[config.mk]
export PLATFORM = ihp-sg13g2
export DESIGN_NAME = vc_pop_scheduler
export DESIGN_NICKNAME = d
export VERILOG_FILES = /design/src/rtl/vc_pop_scheduler_pkg.sv /design/src/rtl/vc_pop_scheduler_sat_counter.sv /design/src/rtl/vc_pop_scheduler.sv
export SDC_FILE = /design/constraint.sdc
export NUM_CORES = 1
export LEC_CHECK = 0
export BUFFER_PORTS_ARGS = -buffer_cell sg13g2_buf_4
export CAP_MARGIN = 20
export CORE_AREA = 20 20 83 86
export DETAILED_ROUTE_END_ITERATION = 8
export DIE_AREA = 0 0 103 106
export PLACE_DENSITY = 0.46
export SETUP_SLACK_MARGIN = 0.15
export SYNTH_ARGS = -nofsm -noshare
export SYNTH_HDL_FRONTEND = slang
export SYNTH_SLANG_ARGS = --single-unit
[constraint.sdc]
create_clock -name clk -period 0.97 [get_ports clk]
set_input_delay 0.194 -clock clk [delete_from_list [all_inputs] [get_ports clk]]
set_output_delay 0.194 -clock clk [all_outputs]
set_load 0.02 [all_outputs]
[src/rtl/vc_pop_scheduler_pkg.sv]
// Shared encodings and defaults for the VC pop scheduler.
package vc_pop_scheduler_pkg;

  typedef enum logic [1:0] {
    ST_IDLE     = 2'd0,
    ST_VC0_TURN = 2'd1,
    ST_VC1_TURN = 2'd2,
    ST_PAUSED   = 2'd3
  } state_e;

  typedef enum logic {
    VC0 = 1'b0,
    VC1 = 1'b1
  } vc_e;

  localparam int DEF_WEIGHT_W    = 3;
  localparam int DEF_STALL_LIMIT = 8;
  localparam int DEF_STALL_W     = 4;

endpackage

[src/rtl/vc_pop_scheduler_sat_counter.sv]
// Saturating up-counter with synchronous clear (clear wins over increment).
module vc_pop_scheduler_sat_counter #(
  parameter int W = 3
) (
  input  logic         clk,
  input  logic         rst_n,
  input  logic         i_inc,
  input  logic         i_clr,
  output logic [W-1:0] o_cnt
);

  logic [W-1:0] r_cnt;

  // Count up on i_inc, stick at all-ones, drop to zero on i_clr.
  always_ff @(posedge clk or negedge rst_n) begin
    if (!rst_n)                       r_cnt <= '0;
    else if (i_clr)                   r_cnt <= '0;
    else if (i_inc && (r_cnt != '1))  r_cnt <= r_cnt + W'(1);
  end

  assign o_cnt = r_cnt;

endmodule

[src/rtl/vc_pop_scheduler.sv]
// Weighted pop scheduler for the VC0/VC1 FIFOs. VC0 is preferred, but after
// max(weight_vc0,1) back-to-back VC0 grants with VC1 waiting, VC1 is served.
module vc_pop_scheduler
  import vc_pop_scheduler_pkg::*;
#(
  parameter int WEIGHT_W    = DEF_WEIGHT_W,
  parameter int STALL_LIMIT = DEF_STALL_LIMIT,
  parameter int STALL_W     = DEF_STALL_W
) (
  input  logic                clk,
  input  logic                reset_L,
  input  logic                enable,
  input  logic [WEIGHT_W-1:0] weight_vc0,
  input  logic                fifo_empty_vc0,
  input  logic                fifo_empty_vc1,
  input  logic                pausa_d0,
  input  logic                pausa_d1,
  output logic                pop_vc0,
  output logic                pop_vc1,
  output logic                valid_out,
  output logic                sel_vc,
  output logic                stall,
  output logic [1:0]          state_o
);

  state_e              r_state;
  state_e              w_next;
  logic                r_pause_q;
  logic                r_pop_vc0;
  logic                r_pop_vc1;
  logic                r_valid;
  logic                r_sel;
  logic                w_work;
  logic [WEIGHT_W-1:0] w_weight_eff;
  logic [WEIGHT_W-1:0] w_credit;
  logic [STALL_W-1:0]  w_stall_cnt;

  assign w_work       = ~fifo_empty_vc0 | ~fifo_empty_vc1;
  assign w_weight_eff = (weight_vc0 == '0) ? WEIGHT_W'(1) : weight_vc0;

  // Next-state decision on current flags; the pops are a registered image of it,
  // so a pop is only ever issued from a state chosen while that FIFO was non-empty.
  always_comb begin
    w_next = ST_VC0_TURN;
    if (!enable || !w_work)
      w_next = ST_IDLE;
    else if (r_pause_q)
      w_next = ST_PAUSED;
    else if (!fifo_empty_vc1 && (fifo_empty_vc0 || (w_credit >= w_weight_eff)))
      w_next = ST_VC1_TURN;
  end

  // FSM state, registered pops and the one-cycle-later mux valid/select.
  always_ff @(posedge clk or negedge reset_L) begin
    if (!reset_L) begin
      r_state   <= ST_IDLE;
      r_pop_vc0 <= 1'b0;
      r_pop_vc1 <= 1'b0;
      r_valid   <= 1'b0;
      r_sel     <= VC0;
    end else begin
      r_state   <= w_next;
      r_pop_vc0 <= (w_next == ST_VC0_TURN);
      r_pop_vc1 <= (w_next == ST_VC1_TURN);
      r_valid   <= r_pop_vc0 | r_pop_vc1;
      r_sel     <= r_pop_vc1 ? VC1 : VC0;
    end
  end

  // Destination pause is registered once; all decisions use the registered copy.
  always_ff @(posedge clk or negedge reset_L) begin
    if (!reset_L) r_pause_q <= 1'b0;
    else          r_pause_q <= pausa_d0 | pausa_d1;
  end

  // Credit counts VC0 grants issued while VC1 waits; it updates on the same edge
  // as the pop register so the count always equals the VC0 pops already issued.
  vc_pop_scheduler_sat_counter #(.W(WEIGHT_W)) u_credit (
    .clk   (clk),
    .rst_n (reset_L),
    .i_inc ((w_next == ST_VC0_TURN) & ~fifo_empty_vc1),
    .i_clr ((w_next == ST_VC1_TURN) | fifo_empty_vc1),
    .o_cnt (w_credit)
  );

  // Stall counter tracks how long we have sat in PAUSED; it clears on leaving.
  vc_pop_scheduler_sat_counter #(.W(STALL_W)) u_stall (
    .clk   (clk),
    .rst_n (reset_L),
    .i_inc ((w_next == ST_PAUSED) & enable),
    .i_clr (w_next != ST_PAUSED),
    .o_cnt (w_stall_cnt)
  );

  assign pop_vc0   = r_pop_vc0;
  assign pop_vc1   = r_pop_vc1;
  assign valid_out = r_valid;
  assign sel_vc    = r_sel;
  assign stall     = (w_stall_cnt >= STALL_W'(STALL_LIMIT));
  assign state_o   = r_state;

endmodule

[Word-level counts from Yosys, hierarchy flattened]
Cells that the tools add are included.
Storage, ports and cells
  bits in registers: 14
  bits in latches: 0
  bits in writable memories: 0
  memory bits (read-only): 0
  input port bits: 10
  output and inout port bits: 7
  logic and storage cells: 46
  memories: 0
Operators by class
  $add $sub $neg: 2
  multiply operators: 0
  divide/modulo/power cells: 0
  magnitude comparators: 2
  equal/unequal tests: 6
  shifts and indexed selects: 0
  multiplexer cells: 9
  bitwise operators: 8
  reduce and logical (&&, ||, !) cells: 11
Operators by type and width (number)
  2-to-1 mux 3 bit: 3
  2-to-1 mux 4 bit: 2
  2-to-1 mux 2 bit: 3
  adder 4 x 1 -> 4 bit (second input constant): 1
  equality test 2 bit (second input constant): 2
  >= comparator 4 bit (second input constant): 1
  inequality test 4 bit (second input constant): 1
  OR 1 bit: 4
  nonzero test 2 bit: 2
  adder 3 x 1 -> 3 bit (second input constant): 1
  >= comparator 3 bit: 1
  logical AND 1 bit: 3
  zero test 1 bit: 3
  zero test 3 bit: 1
  inequality test 3 bit (second input constant): 1
  bitwise AND 1 bit: 2
  equality test 2 x 1 -> 1 bit (second input constant): 1
  logical OR 1 bit: 2
  inequality test 2 bit (second input constant): 1
  inverter 1 bit: 2
  2-to-1 mux 1 bit: 1

[Depth between registers and ports, before layout]
Gate-level depths: netlist (run 1).
  depth after elaboration: 13
  gate-level depth with buffers: 6
  gate-level depth less buffers: 5

[Cells and area by module]
Synthesis (run 1) repeated with hierarchy kept, for this count alone.
Second synthesis, totals
  cell total of the unflattened synthesis: 78
  area total of the unflattened synthesis: 1288.2 sq um
Modules (own cells, without submodules)
  vc_pop_scheduler: times used 1, cells an instance 45, area each 689.4 sq um, sequential area each 342.9 sq um
  vc_pop_scheduler_sat_counter at u_stall: times used 1, cells an instance 19, area each 344.7 sq um, sequential area each 196.0 sq um
  vc_pop_scheduler_sat_counter at u_credit: times used 1, cells an instance 14, area each 254.0 sq um, sequential area each 147.0 sq um

[Worst setup path before layout (run 1)]
OpenSTA, ideal clock, no wires.
  kind: input to register
  start point: in weight_vc0[0]
  end point: reg r_state[0] (netlist: state_o[0])
  setup time: 0.139 ns
  arrival time: 0.827 ns
  path slack: 0.005 ns
  cell stages on the path: 5
  path buffers: 0
  cells stage by stage: nor2b_2 o21ai_1 a221oi_1 nor2_1 a221oi_1
On the way
  word-level cells in the longest chain between the ends: 8
Ends and longest elaborated chain
  start, declared: RTL line vc_pop_scheduler.sv:13  | input logic [WEIGHT_W-1:0] weight_vc0,
  zero test 3 bit: RTL line vc_pop_scheduler.sv:39  | assign w_weight_eff = (weight_vc0 == '0) ? WEIGHT_W'(1) : weight_vc0;
  2-to-1 mux 3 bit *: RTL line vc_pop_scheduler.sv:39
  >= comparator 3 bit *: RTL line vc_pop_scheduler.sv:49  | else if (!fifo_empty_vc1 && (fifo_empty_vc0 || (w_credit >= w_weight_eff)))
  logical OR 1 bit *: RTL line vc_pop_scheduler.sv:49
  logical AND 1 bit *: RTL line vc_pop_scheduler.sv:49
  2-to-1 mux 2 bit *: RTL line vc_pop_scheduler.sv:49
  2-to-1 mux 2 bit *: RTL line vc_pop_scheduler.sv:47  | else if (r_pause_q)
  2-to-1 mux 2 bit *: RTL line vc_pop_scheduler.sv:45  | if (!enable || !w_work)
  net w_next[0]: RTL line vc_pop_scheduler.sv:27  | state_e w_next;
  end signal, assigned: RTL line vc_pop_scheduler.sv:62  | r_state <= w_next;
  end, declared: RTL line vc_pop_scheduler.sv:26  | state_e r_state;
Mark *: on every way through the listed nets, which the timed path passes. The rest lies on a longest branch.
A chain may end at the register's enable or synchronous reset.

[Final worst setup path (run 1)]
  start point: reg u_credit.r_cnt[2] (netlist: u_credit.o_cnt[2])
  end point: reg r_state[1] (netlist: state_o[1])
On the way
  word-level cells in the longest chain between the ends: 6
Ends and longest elaborated chain
  start, declared: RTL line vc_pop_scheduler_sat_counter.sv:12  | logic [W-1:0] r_cnt;
  start signal, assigned: RTL line vc_pop_scheduler_sat_counter.sv:18  | else if (i_inc && (r_cnt != '1)) r_cnt <= r_cnt + W'(1);
  >= comparator 3 bit: RTL line vc_pop_scheduler.sv:49
  logical OR 1 bit: RTL line vc_pop_scheduler.sv:49
  logical AND 1 bit: RTL line vc_pop_scheduler.sv:49
  2-to-1 mux 2 bit: RTL line vc_pop_scheduler.sv:49
  2-to-1 mux 2 bit: RTL line vc_pop_scheduler.sv:47
  2-to-1 mux 2 bit: RTL line vc_pop_scheduler.sv:45
  net w_next[1]: RTL line vc_pop_scheduler.sv:27
The timed path passes the listed nets, and every way through them passes these cells.

==> qor.yml, run 1 <==
routing:
  num_vias: 495
  drcViolationCount: 0
  ant_nets: 0
  drt_pass1_iterations: 4
  wirelength_metal2_um: 972
  drt-initial-drc-count: 15
  routed_wl_um: 1970
  wl_metal4_um: 11
  viasPerCell: 5.63
  wl_metal3_um: 986
  wl_per_cell_um: 22.4
timing:
  fin_worst_skew_ps: 6.26
  max_freq_ghz: 1.07
  post-route-period-util_pct: 96.0
  setup_viol: 0
  hold_violations: 0
  post-route-min-period_ps: 931
  rsz0062_at_grt: "true"
  worst_slew_pin_slew_ps: 195
  whs_ps: 183
  fin_tns_setup_ps: 0
  slew_viol_final: 0
  drv_fanout: 0
  max_slew_margin_pct: 92.2
global_routing:
  antenna_found_initial: 0
  overflow: 0
  grt_start_max_net_pins: 9
  grt_pass1_wl_um: 3090
  grt_pass1_vias: 515
  grtUsageTotal_pct: 2.76
place:
  dpl.cell_count: 83
  port-buffer-count: 16
  routabilityCongestion: 0.500
  dp_hpwl_um: 1520
power_and_ir_drop:
  switching_share_pct: 15.3
  combinationalPowerShare_pct: 7.8
  p_sw_mw: 0.161
  power.density_nw_per_um2: 730
  p_int_mw: 0.896
  clkPwrFrac_pct: 16.8
  peakVddDrop_uv: 3110
  power_leakage_nw: 152
  pwr-share-seq_pct: 75.4
setup_path:
  crit_path_end_kind: "flop"
  crit_path_frequent_cell: "a221oi_1"
  cp_max_fo: 4
  worstPathArrival_ps: 990
  cp_slowest_cell: "dfrbpq_1"
  critPathKind: "reg -> reg"
  cp_slowest_stage_delay_ps: 210
  cp_cell_sequence: "inv_1 > a22oi_1 > a221oi_1 > buf_2 > buf_1 > a221oi_1"
  startpoint_type: "flop"
  r2r_cells: 6
  required_ps: 1030
flow_run:
  cap_violations: 0
cells_and_area:
  drive_above_1_share_pct: 33.0
  areaGrowthSynthToFinish_pct: 31.0
  layout.cells.non_filler: 88
  num_antenna_cells: 0
  nNetsFinal: 100
min_path:
  holdPathStages: 3
  min_path_type: "in -> reg"
synth:
  syn-instance-count: 61
  synth_top_area_share_pct: 62.1
  ys_ff_latch: 14
  synth_area_leaders: "dfrbpq_1 62%, a21oi_1 4.9%, nor3_1 4.1%, o21ai_1 4.1%, a221oi_1 3.9%"
  syn_avg_cell_area_sq_um: 18.1
  ys.flop_type: "dfrbpq_1"
  ys_warn_count: 1
  syn_nets: 71
  yosysTopAreaCell: "dfrbpq_1"
  yosysSeqAreaShare_pct: 62.1
  synth_area_sq_um: 1100
  synth_cell_types: 16
floorplanning:
  die_area_sq_um: 10900
  die_width_um: 103
  ios: 17
  rows: 16
  taps: 0
  core-area_sq_um: 3770
  start_util_pct: 29.3
  fp.dieH_um: 106
clock_network:
  numCtsBuffers: 3
  worstSkewPairLatency_ps: 180
  clockBufferDepth: 2
  clkSinkCount: 14
  cts_tree: "built"
  ctsHoldBuffers: 0
  clock_tree.root_cell: "buf_2"
  clkTransAtPathRegs_ps: 80
  htree_levels: 1
outcome:
  status: "completed"
cell families (layout without fill, tap and decap cells):
group           count (synthesis)  in the layout  synth area share [%]
flops                          14             14                  62.1
simple gates                   24             24                  18.7
buf+inv                         8             35                  5.25
compound gates                 15             15                  14.0
flip-flops by register name, indices dropped and copies added (netlist names):
signal,flops
state_o,2
u_credit.o_cnt,3
r_pause_q,1
valid_out,1
pop_vc1,1
u_stall.o_cnt,4
pop_vc0,1
sel_vc,1
timing repair:
item	in CTS	in global routing
setup buffers	1	1
pin swaps	4	2
gates resized for setup	3	3
gates cloned	0	0
setup endpoints to repair	7	7
power by group through the flow:
stage / combinational, mW / sequential [mW] / clock, mW
after floorplan: 0.0207 / 0.818 / 0
after global placement: 0.0810 / 0.814 / 0
after detailed placement: 0.0807 / 0.813 / 0
after CTS: 0.0823 / 0.796 / 0.184
after global routing: 0.0916 / 0.796 / 0.201
final: 0.0827 / 0.797 / 0.177
final cells by class:
cell class                      instances  area, sq um
Clock buffer                            3         27.2
Fill cell                             248         2330
Inverter                                7         56.2
Multi-Input combinational cell         39          365
Sequential cell                        14          689
Timing Repair Buffer                   25          310
cell usage in the layout, fill, tap and decap left out:
| master | count |
|---|---|
| a21oi_1 | 6 |
| a221oi_1 | 3 |
| a22oi_1 | 1 |
| buf_1 | 5 |
| buf_2 | 6 |
| buf_4 | 17 |
| dfrbpq_1 | 12 |
| dfrbpq_2 | 2 |
| inv_1 | 5 |
| inv_4 | 1 |
| inv_8 | 1 |
| nand2_1 | 5 |
| nand2b_1 | 1 |
| nand3_1 | 4 |
| nand3b_1 | 1 |
| nor2_1 | 4 |
| nor2_2 | 1 |
| nor2b_2 | 1 |
| nor3_1 | 5 |
| o21ai_1 | 5 |
| or2_1 | 2 |
synthesized netlist by cell type (all sizes together), types with 2 or more instances:
cell and n:
a21oi 6, a221oi 3, dfrbpq 14, inv 7
nand2 5, nand3 4, nor2 5, nor3 5
o21ai 5, or2 2
worst max-delay path, delay by kind of cell (launching register included):
family / cells / cell delay, ps
flip-flops: 1 / 210
buffers and inverters: 3 / 260
AO/OA/AOI/OAI: 3 / 340
metal layers:
metal | share of wire, % | track usage [%]
Metal4 | 0.56 | 0
Metal2 | 49 | 6.67
Metal5 | 0 | 0
Metal3 | 50 | 4.64
worst paths after layout:
path                                                     from                       endpoint  slack [ps]
worst min register to register              pop_vc1$_DFF_PN0_               sel_vc$_DFF_PN0_         230
worst max-delay path            u_credit.o_cnt[2]$_DFFE_PN0P_           state_o[1]$_DFF_PN0_          40
min in group asynchronous                             reset_L  u_credit.o_cnt[1]$_DFFE_PN0P_         220
worst min-delay path                                   enable           state_o[1]$_DFF_PN0_         180
max in group asynchronous                             reset_L   u_stall.o_cnt[1]$_DFFE_PN0P_         550
worst max register to register  u_credit.o_cnt[2]$_DFFE_PN0P_           state_o[1]$_DFF_PN0_          40
stage by stage:
stage / utilization (%) / worst slack (ps) / cell area [sq um] / power, mW
2_1_floorplan: - / 18.6 / 1110 / 0.839
3_3_place_gp: 36.9 / -27.2 / 1390 / 0.895
3_5_place_dp: 36.9 / -44.8 / 1390 / 0.894
4_1_cts: 37.9 / 58.4 / 1430 / 1.06
5_1_grt: 38.4 / -49.9 / 1450 / 1.09
6_report: 38.4 / 38.8 / 1450 / 1.06
No activity file was read; power rests on OpenSTA's default activity.
==> run 2: changes to the inputs <==
- MAX_ROUTING_LAYER: not set -> Metal4
- PLACE_DENSITY: 0.46 -> 0.44
- clock period: 0.97 -> 1 ns (I/O delays scaled with it)
==> run 2 against run 1 <==
Maximum frequency shrank 2.7%. Die area is the same. Via count grew 2.2%. Critical path depth grew 1. Non-clock buffer count grew 9. Sequential cell count is the same. First-iteration DRC count grew 47%.
==> qor.yml, run 2 (same netlist as run 1, synthesis figures left out) <==
routing:
  drt_pass1_iterations: 3  # -1
  drt-initial-drc-count: 22  # +7
  wl_per_cell_um: 19.8  # -11%
  maxUsedRoutingLayer: "Metal4"
  drcViolationCount: 0  # unchanged
  wl_metal3_um: 979  # -0.71%
  viasPerCell: 5.22  # -7.3%
  num_vias: 506  # +2.2%
  wirelength_metal2_um: 932  # -4.1%
  ant_nets: 0  # unchanged
  routed_wl_um: 1930  # -2.3%
  wl_metal4_um: 13  # +18%
power_and_ir_drop:
  clkPwrFrac_pct: 16.0  # -0.8 points
  p_sw_mw: 0.150  # -6.9%
  combinationalPowerShare_pct: 8.4  # +0.6 points
  p_int_mw: 0.873  # -2.5%
  power.density_nw_per_um2: 676  # -7.4%
  peakVddDrop_uv: 4600  # +48%
  switching_share_pct: 14.7  # -0.59 points
  power_leakage_nw: 148  # -2.2%
  pwr-share-seq_pct: 75.7  # +0.3 points
cells_and_area:
  largest_reg_flops: 4  # unchanged
  design_area_sq_um: 1520  # +4.6%
  areaGrowthSynthToFinish_pct: 37.1
  layout.cells.non_filler: 97  # +10%
  num_antenna_cells: 0  # unchanged
  final_cell_mix: "17 x buf_4, 14 x buf_1, 11 x dfrbpq_1"
  fillers: 248  # unchanged
  drive_above_1_share_pct: 32.0  # -1.0 points
  nNetsFinal: 109  # +9.0%
  final_common_cell: "buf_4"
flow_run:
  cap_violations: 0  # unchanged
setup_path:
  startpoint_type: "flop"
  cp_cell_sequence: "inv_8 > o21ai_1 > a221oi_1 > buf_1 > buf_1 > buf_1 > a221oi_1"
  critPathKind: "reg -> reg"
  required_ps: 1030  # about the same
  cp_slowest_cell: "dfrbpq_2"
  crit_path_end_kind: "flop"
  cp_max_fo: 3  # -1
  crit_path_frequent_cell: "buf_1"
  cp_slowest_stage_delay_ps: 230  # +20 ps
  worstPathArrival_ps: 980  # about the same
  crit_buf_inv: 4  # +1
  crit_family: "compound AO/OA/AOI/OAI gates"
clock_network:
  htree_levels: 1  # unchanged
  clkSinkCount: 14  # unchanged
  worstSkewPairLatency_ps: 170  # about the same
  clkTransAtPathRegs_ps: 80  # about the same
  ctsHoldBuffers: 0  # unchanged
  clock_tree.root_cell: "buf_2"
  numCtsBuffers: 3  # unchanged
  clockBufferDepth: 2  # unchanged
  cts_tree: "built"
timing:
  whs_ps: 192  # +9.03 ps
  worst_slew_pin_slew_ps: 156  # -39.1 ps
  slew_viol_final: 0  # unchanged
  hold_violations: 0  # unchanged
  fin_worst_skew_ps: 5.51  # -0.744 ps
  setup_viol: 0  # unchanged
  max_slew_margin_pct: 93.8  # +1.6 points
  post-route-min-period_ps: 957  # +25.9 ps
  rsz0062_at_grt: "true"
  max_freq_ghz: 1.04  # -2.7%
  post-route-period-util_pct: 95.7  # -0.29 points
  drv_fanout: 0  # unchanged
global_routing:
  grtUsageTotal_pct: 3.91  # +1.2 points
  overflow: 0  # unchanged
  grt_start_max_net_pins: 9  # unchanged
  grt_pass1_wl_um: 3230  # +4.7%
  antenna_found_initial: 0  # unchanged
  grt_pass1_vias: 571  # +11%
place:
  dp_hpwl_um: 1480  # -2.7%
  routabilityCongestion: 0.620  # +24%
  placed_area_sq_um: 1400  # +0.39%
  port-buffer-count: 16  # unchanged
  dpl.cell_count: 85  # +2.4%
floorplanning:
  rows: 16  # unchanged
  fp.dieH_um: 106  # unchanged
  die_width_um: 103  # unchanged
  die_area_sq_um: 10900  # unchanged
  start_util_pct: 29.3  # unchanged
  ios: 17  # unchanged
  core-area_sq_um: 3770  # unchanged
  taps: 0  # unchanged
outcome:
  status: "completed"
min_path:
  min_path_type: "in -> reg"
## run 2: what timing repair did
action	4_1_cts	5_1_grt
pin swaps	4	2
setup buffers	5	4
cloned	0	0
endpoints found under the setup margin	7	7
gates resized for setup	3	5
## run 2: worst reg2reg max path, stage delays in order, from the launching register on
cell,delay [ps]
dfrbpq_2,230
inv_8,30
o21ai_1,90
a221oi_1,100
buf_1,100
buf_1,70
buf_1,60
a221oi_1,140
## run 2: per-layer routing
metal   global-route usage, %  up-vias
Metal3                   4.81        4
Metal2                   6.57      207
Metal5                      -        -
Metal4                      0        0
Metal1                      -      295
## run 2: stage by stage
stage                     power, mW  setup slack (ps)  setup TNS (ps)  util [%]
after floorplan               0.814              43.1               0         -
after global placement        0.868             -16.4           -16.4      37.0
after detailed placement      0.867             -35.7           -38.0      37.0
after CTS                      1.03              98.3               0      39.0
after global routing           1.06             -35.4           -92.3      40.1
final                          1.02              42.9               0      40.1
## run 2: layout make-up
type / count / area, sq um / area share [%]
clock buffers: 3 / 27.2 / 1.80
repair buffers: 34 / 376 / 24.8
flip-flops and latches: 14 / 691 / 45.6
multi-input cells: 39 / 368 / 24.3
inverters: 7 / 52.6 / 3.47
## run 2: worst paths after layout
| kind | startpoint | end | slack, ps | cells past startpoint |
|---|---|---|---|---|
| worst min-delay path | fifo_empty_vc0 | state_o[0]$_DFF_PN0_ | 190 | 2 |
| worst max register to register | u_credit.o_cnt[1]$_DFFE_PN0P_ | state_o[1]$_DFF_PN0_ | 40 | 7 |
| min in group asynchronous | reset_L | state_o[0]$_DFF_PN0_ | 230 | 1 |
| max in group asynchronous | reset_L | state_o[1]$_DFF_PN0_ | 580 | 2 |
| worst max-delay path | u_credit.o_cnt[1]$_DFFE_PN0P_ | state_o[1]$_DFF_PN0_ | 40 | 7 |
| worst min register to register | pop_vc1$_DFF_PN0_ | sel_vc$_DFF_PN0_ | 230 | 0 |
## run 2: power by group through the flow
stage	sequential (mW)	combinational, mW	clock [mW]
floorplan	0.794	0.0200	0
detailed placement	0.789	0.0776	0
global placement	0.789	0.0783	0
global route	0.773	0.0942	0.193
finish	0.775	0.0856	0.164
CTS	0.773	0.0819	0.173
==> run 3: changes to the inputs <==
- CTS_BUF_LIST: not set -> sg13g2_buf_4 sg13g2_buf_8 sg13g2_buf_16
- PLACE_DENSITY: 0.44 -> 0.46
- clock period: 1 -> 0.8 ns (I/O delays scaled with it)
==> run 3 against run 2 <==
The run now ends with setup timing unresolved. Via count increased by 9.5%. Sequential cell count unchanged. Critical path depth is the same. Global-route usage is 0.081 points higher. Clock power grew 71%. First-iteration DRC count is 36% higher. Count of clock-buffer cells in the layout did not move. Design area rose by 6.7%. Sequential power grew 26%. Worst setup slack got worse by 120 ps. Final cell count is 6.2% higher. Wire length up 4.0%. Critical path type unchanged. Highest routed layer unchanged.
==> qor.yml, run 3 (same netlist as run 1, synthesis figures left out) <==
power_and_ir_drop:
  power_leakage_nw: 144  # -2.9%
  power.density_nw_per_um2: 850  # +26%
  peakVddDrop_uv: 4430  # -3.9%
floorplanning:
  ios: 17  # unchanged
  taps: 0  # unchanged
  core-area_sq_um: 3770  # unchanged
  die_area_sq_um: 10900  # unchanged
  rows: 16  # unchanged
  fp.dieH_um: 106  # unchanged
  die_width_um: 103  # unchanged
  start_util_pct: 29.3  # unchanged
clock_network:
  worstSkewPairLatency_ps: 170  # about the same
  cts_tree: "built"
  clockBufferDepth: 2  # unchanged
  clkTransAtPathRegs_ps: 50  # -30 ps
  htree_levels: 1  # unchanged
  ctsHoldBuffers: 0  # unchanged
  numCtsBuffers: 3  # unchanged
  clock_tree.root_cell: "buf_4"
  clkSinkCount: 14  # unchanged
timing:
  hold_violations: 0  # unchanged
  setup_slack_ps: -79.7  # -123 ps
  slew_viol_final: 0  # unchanged
  setup_viol: 7  # +7
  rsz0062_at_grt: "true"
  worst_slew_pin_slew_ps: 170  # +13.5 ps
  post-route-period-util_pct: 110  # +14 points
  max_slew_margin_pct: 93.2  # -0.54 points
  post-route-min-period_ps: 880  # -77.4 ps
  fin_tns_setup_ps: -377  # -377 ps
  fin_worst_skew_ps: 5.66  # +0.146 ps
  drv_fanout: 0  # unchanged
  max_freq_ghz: 1.14  # +8.8%
outcome:
  status: "finished, violations left"
  violations: "setup timing"
setup_path:
  r2r_cells: 7  # unchanged
  critPathKind: "reg -> reg"
  required_ps: 850  # -180 ps
  cp_max_fo: 4  # +1
  cp_slowest_cell: "dfrbpq_2"
  crit_path_frequent_cell: "buf_2"
  reg2reg_to: "u_credit.o_cnt[1]$_DFFE_PN0P_"
  timing.rr.start: "u_credit.o_cnt[1]$_DFFE_PN0P_"
  reg2reg_slack_ps: -80  # -120 ps
  startpoint_type: "flop"
  cp_cell_sequence: "inv_8 > a22oi_1 > a221oi_1 > buf_2 > buf_2 > o21ai_1 > a21oi_1"
  cp_slowest_stage_delay_ps: 220  # about the same
  crit_path_end_kind: "flop"
  worstPathArrival_ps: 930  # -50 ps
routing:
  drcViolationCount: 0  # unchanged
  wl_metal4_um: 20  # +54%
  wirelength_metal2_um: 949  # +1.8%
  drt-initial-drc-count: 30  # +36%
  viasPerCell: 5.38  # +3.1%
  wl_per_cell_um: 19.4  # -2.1%
  routed_wl_um: 2000  # +4.0%
  num_vias: 554  # +9.5%
  ant_nets: 0  # unchanged
  wl_metal3_um: 1030  # +5.4%
  drt_pass1_iterations: 4  # +1
global_routing:
  grtUsagemetal4_pct: 0  # unchanged
  grt.busiest_layer: "Metal2"
  antenna_found_initial: 0  # unchanged
  metal2_usage_pct: 6.48  # -0.092 points
  overflow: 0  # unchanged
  grtUsageTotal_pct: 3.99  # +0.081 points
  grt_pass1_wl_um: 3340  # +3.3%
  grt_pass1_vias: 572  # +0.18%
  metal3_usage_pct: 5.07  # +0.26 points
  grt_start_max_net_pins: 9  # unchanged
cells_and_area:
  drive_above_1_share_pct: 35.0  # +3.0 points
  layout.cells.non_filler: 103  # +6.2%
  nNetsFinal: 114  # +4.6%
  multi_input_area_sq_um: 381  # +3.4%
  post-route-util_pct: 42.8  # +2.7 points
  largest_reg_flops: 4  # unchanged
  areaGrowthSynthToFinish_pct: 46.3
  final_cell_mix: "19 x buf_4, 17 x buf_1, 9 x dfrbpq_1"
  final_common_cell: "buf_4"
  fillers: 236  # -4.8%
  final-seq-area_sq_um: 695  # +0.52%
  num_antenna_cells: 0  # unchanged
flow_run:
  cap_violations: 0  # unchanged
min_path:
  hp-start: "pausa_d1"
  holdPathStages: 2  # unchanged
  min_path_type: "in -> reg"
  min_to: "r_pause_q$_DFF_PN0_"
place:
  port-buffer-count: 16  # unchanged
  dpl.cell_count: 93  # +9.4%
  routabilityCongestion: 0.632  # +1.9%
  dp_hpwl_um: 1580  # +6.7%
-- run 3: critical path: cells and delay by family, from the launching register on --
| kind | cells | cell delay [ps] |
|---|---|---|
| AOI/OAI and AO/OA | 4 | 310 |
| buffers and inverters | 3 | 230 |
| DFF | 1 | 220 |
-- run 3: timing repair --
item,4_1_cts,5_1_grt
pin swaps,2,3
gates resized for setup,2,9
setup endpoints to repair,10,15
setup buffers,4,2
-- run 3: layout make-up --
type	instances	share of cell area, %
Sequential cell	14	43.0
Timing Repair Buffer	39	27.2
Multi-Input combinational cell	39	23.6
Inverter	7	3.25
Clock buffer	3	2.69
Clock inverter	1	0.337
-- run 3: worst max-delay path by stage --
stage	start	end	slack (ps)	cells past startpoint
2_1_floorplan	u_credit.o_cnt[0]$_DFFE_PN0P_	state_o[0]$_DFF_PN0_	-120	5
3_3_place_gp	weight_vc0[0]	u_credit.o_cnt[2]$_DFFE_PN0P_	-180	7
3_5_place_dp	weight_vc0[0]	u_credit.o_cnt[1]$_DFFE_PN0P_	-190	7
4_1_cts	u_credit.o_cnt[0]$_DFFE_PN0P_	u_credit.o_cnt[1]$_DFFE_PN0P_	-80	7
5_1_grt	u_credit.o_cnt[1]$_DFFE_PN0P_	u_credit.o_cnt[2]$_DFFE_PN0P_	-130	7
6_report	u_credit.o_cnt[1]$_DFFE_PN0P_	u_credit.o_cnt[1]$_DFFE_PN0P_	-80	7
-- run 3: power by group --
part           internal, mW  switching, mW  total [mW]
sequential            0.967        0.00938       0.977
clock                 0.142          0.138       0.280
combinational        0.0662         0.0512       0.117
-- run 3: through the flow --
step           instance area (sq um)  total power [mW]  setup slack, ps  hold WS, ps
2_1_floorplan                   1110              1.02             -122          213
4_1_cts                         1560              1.37            -77.8          151
3_3_place_gp                    1470              1.09             -178          210
3_5_place_dp                    1470              1.09             -191          214
5_1_grt                         1620              1.42             -133          146
6_report                        1620              1.37            -79.7          157
-- run 3: metal layers --
metal	up-vias	part of all wire, %
Metal1	307	-
Metal2	241	47
Metal3	6	52
Metal4	0	1.0
Metal5	-	0
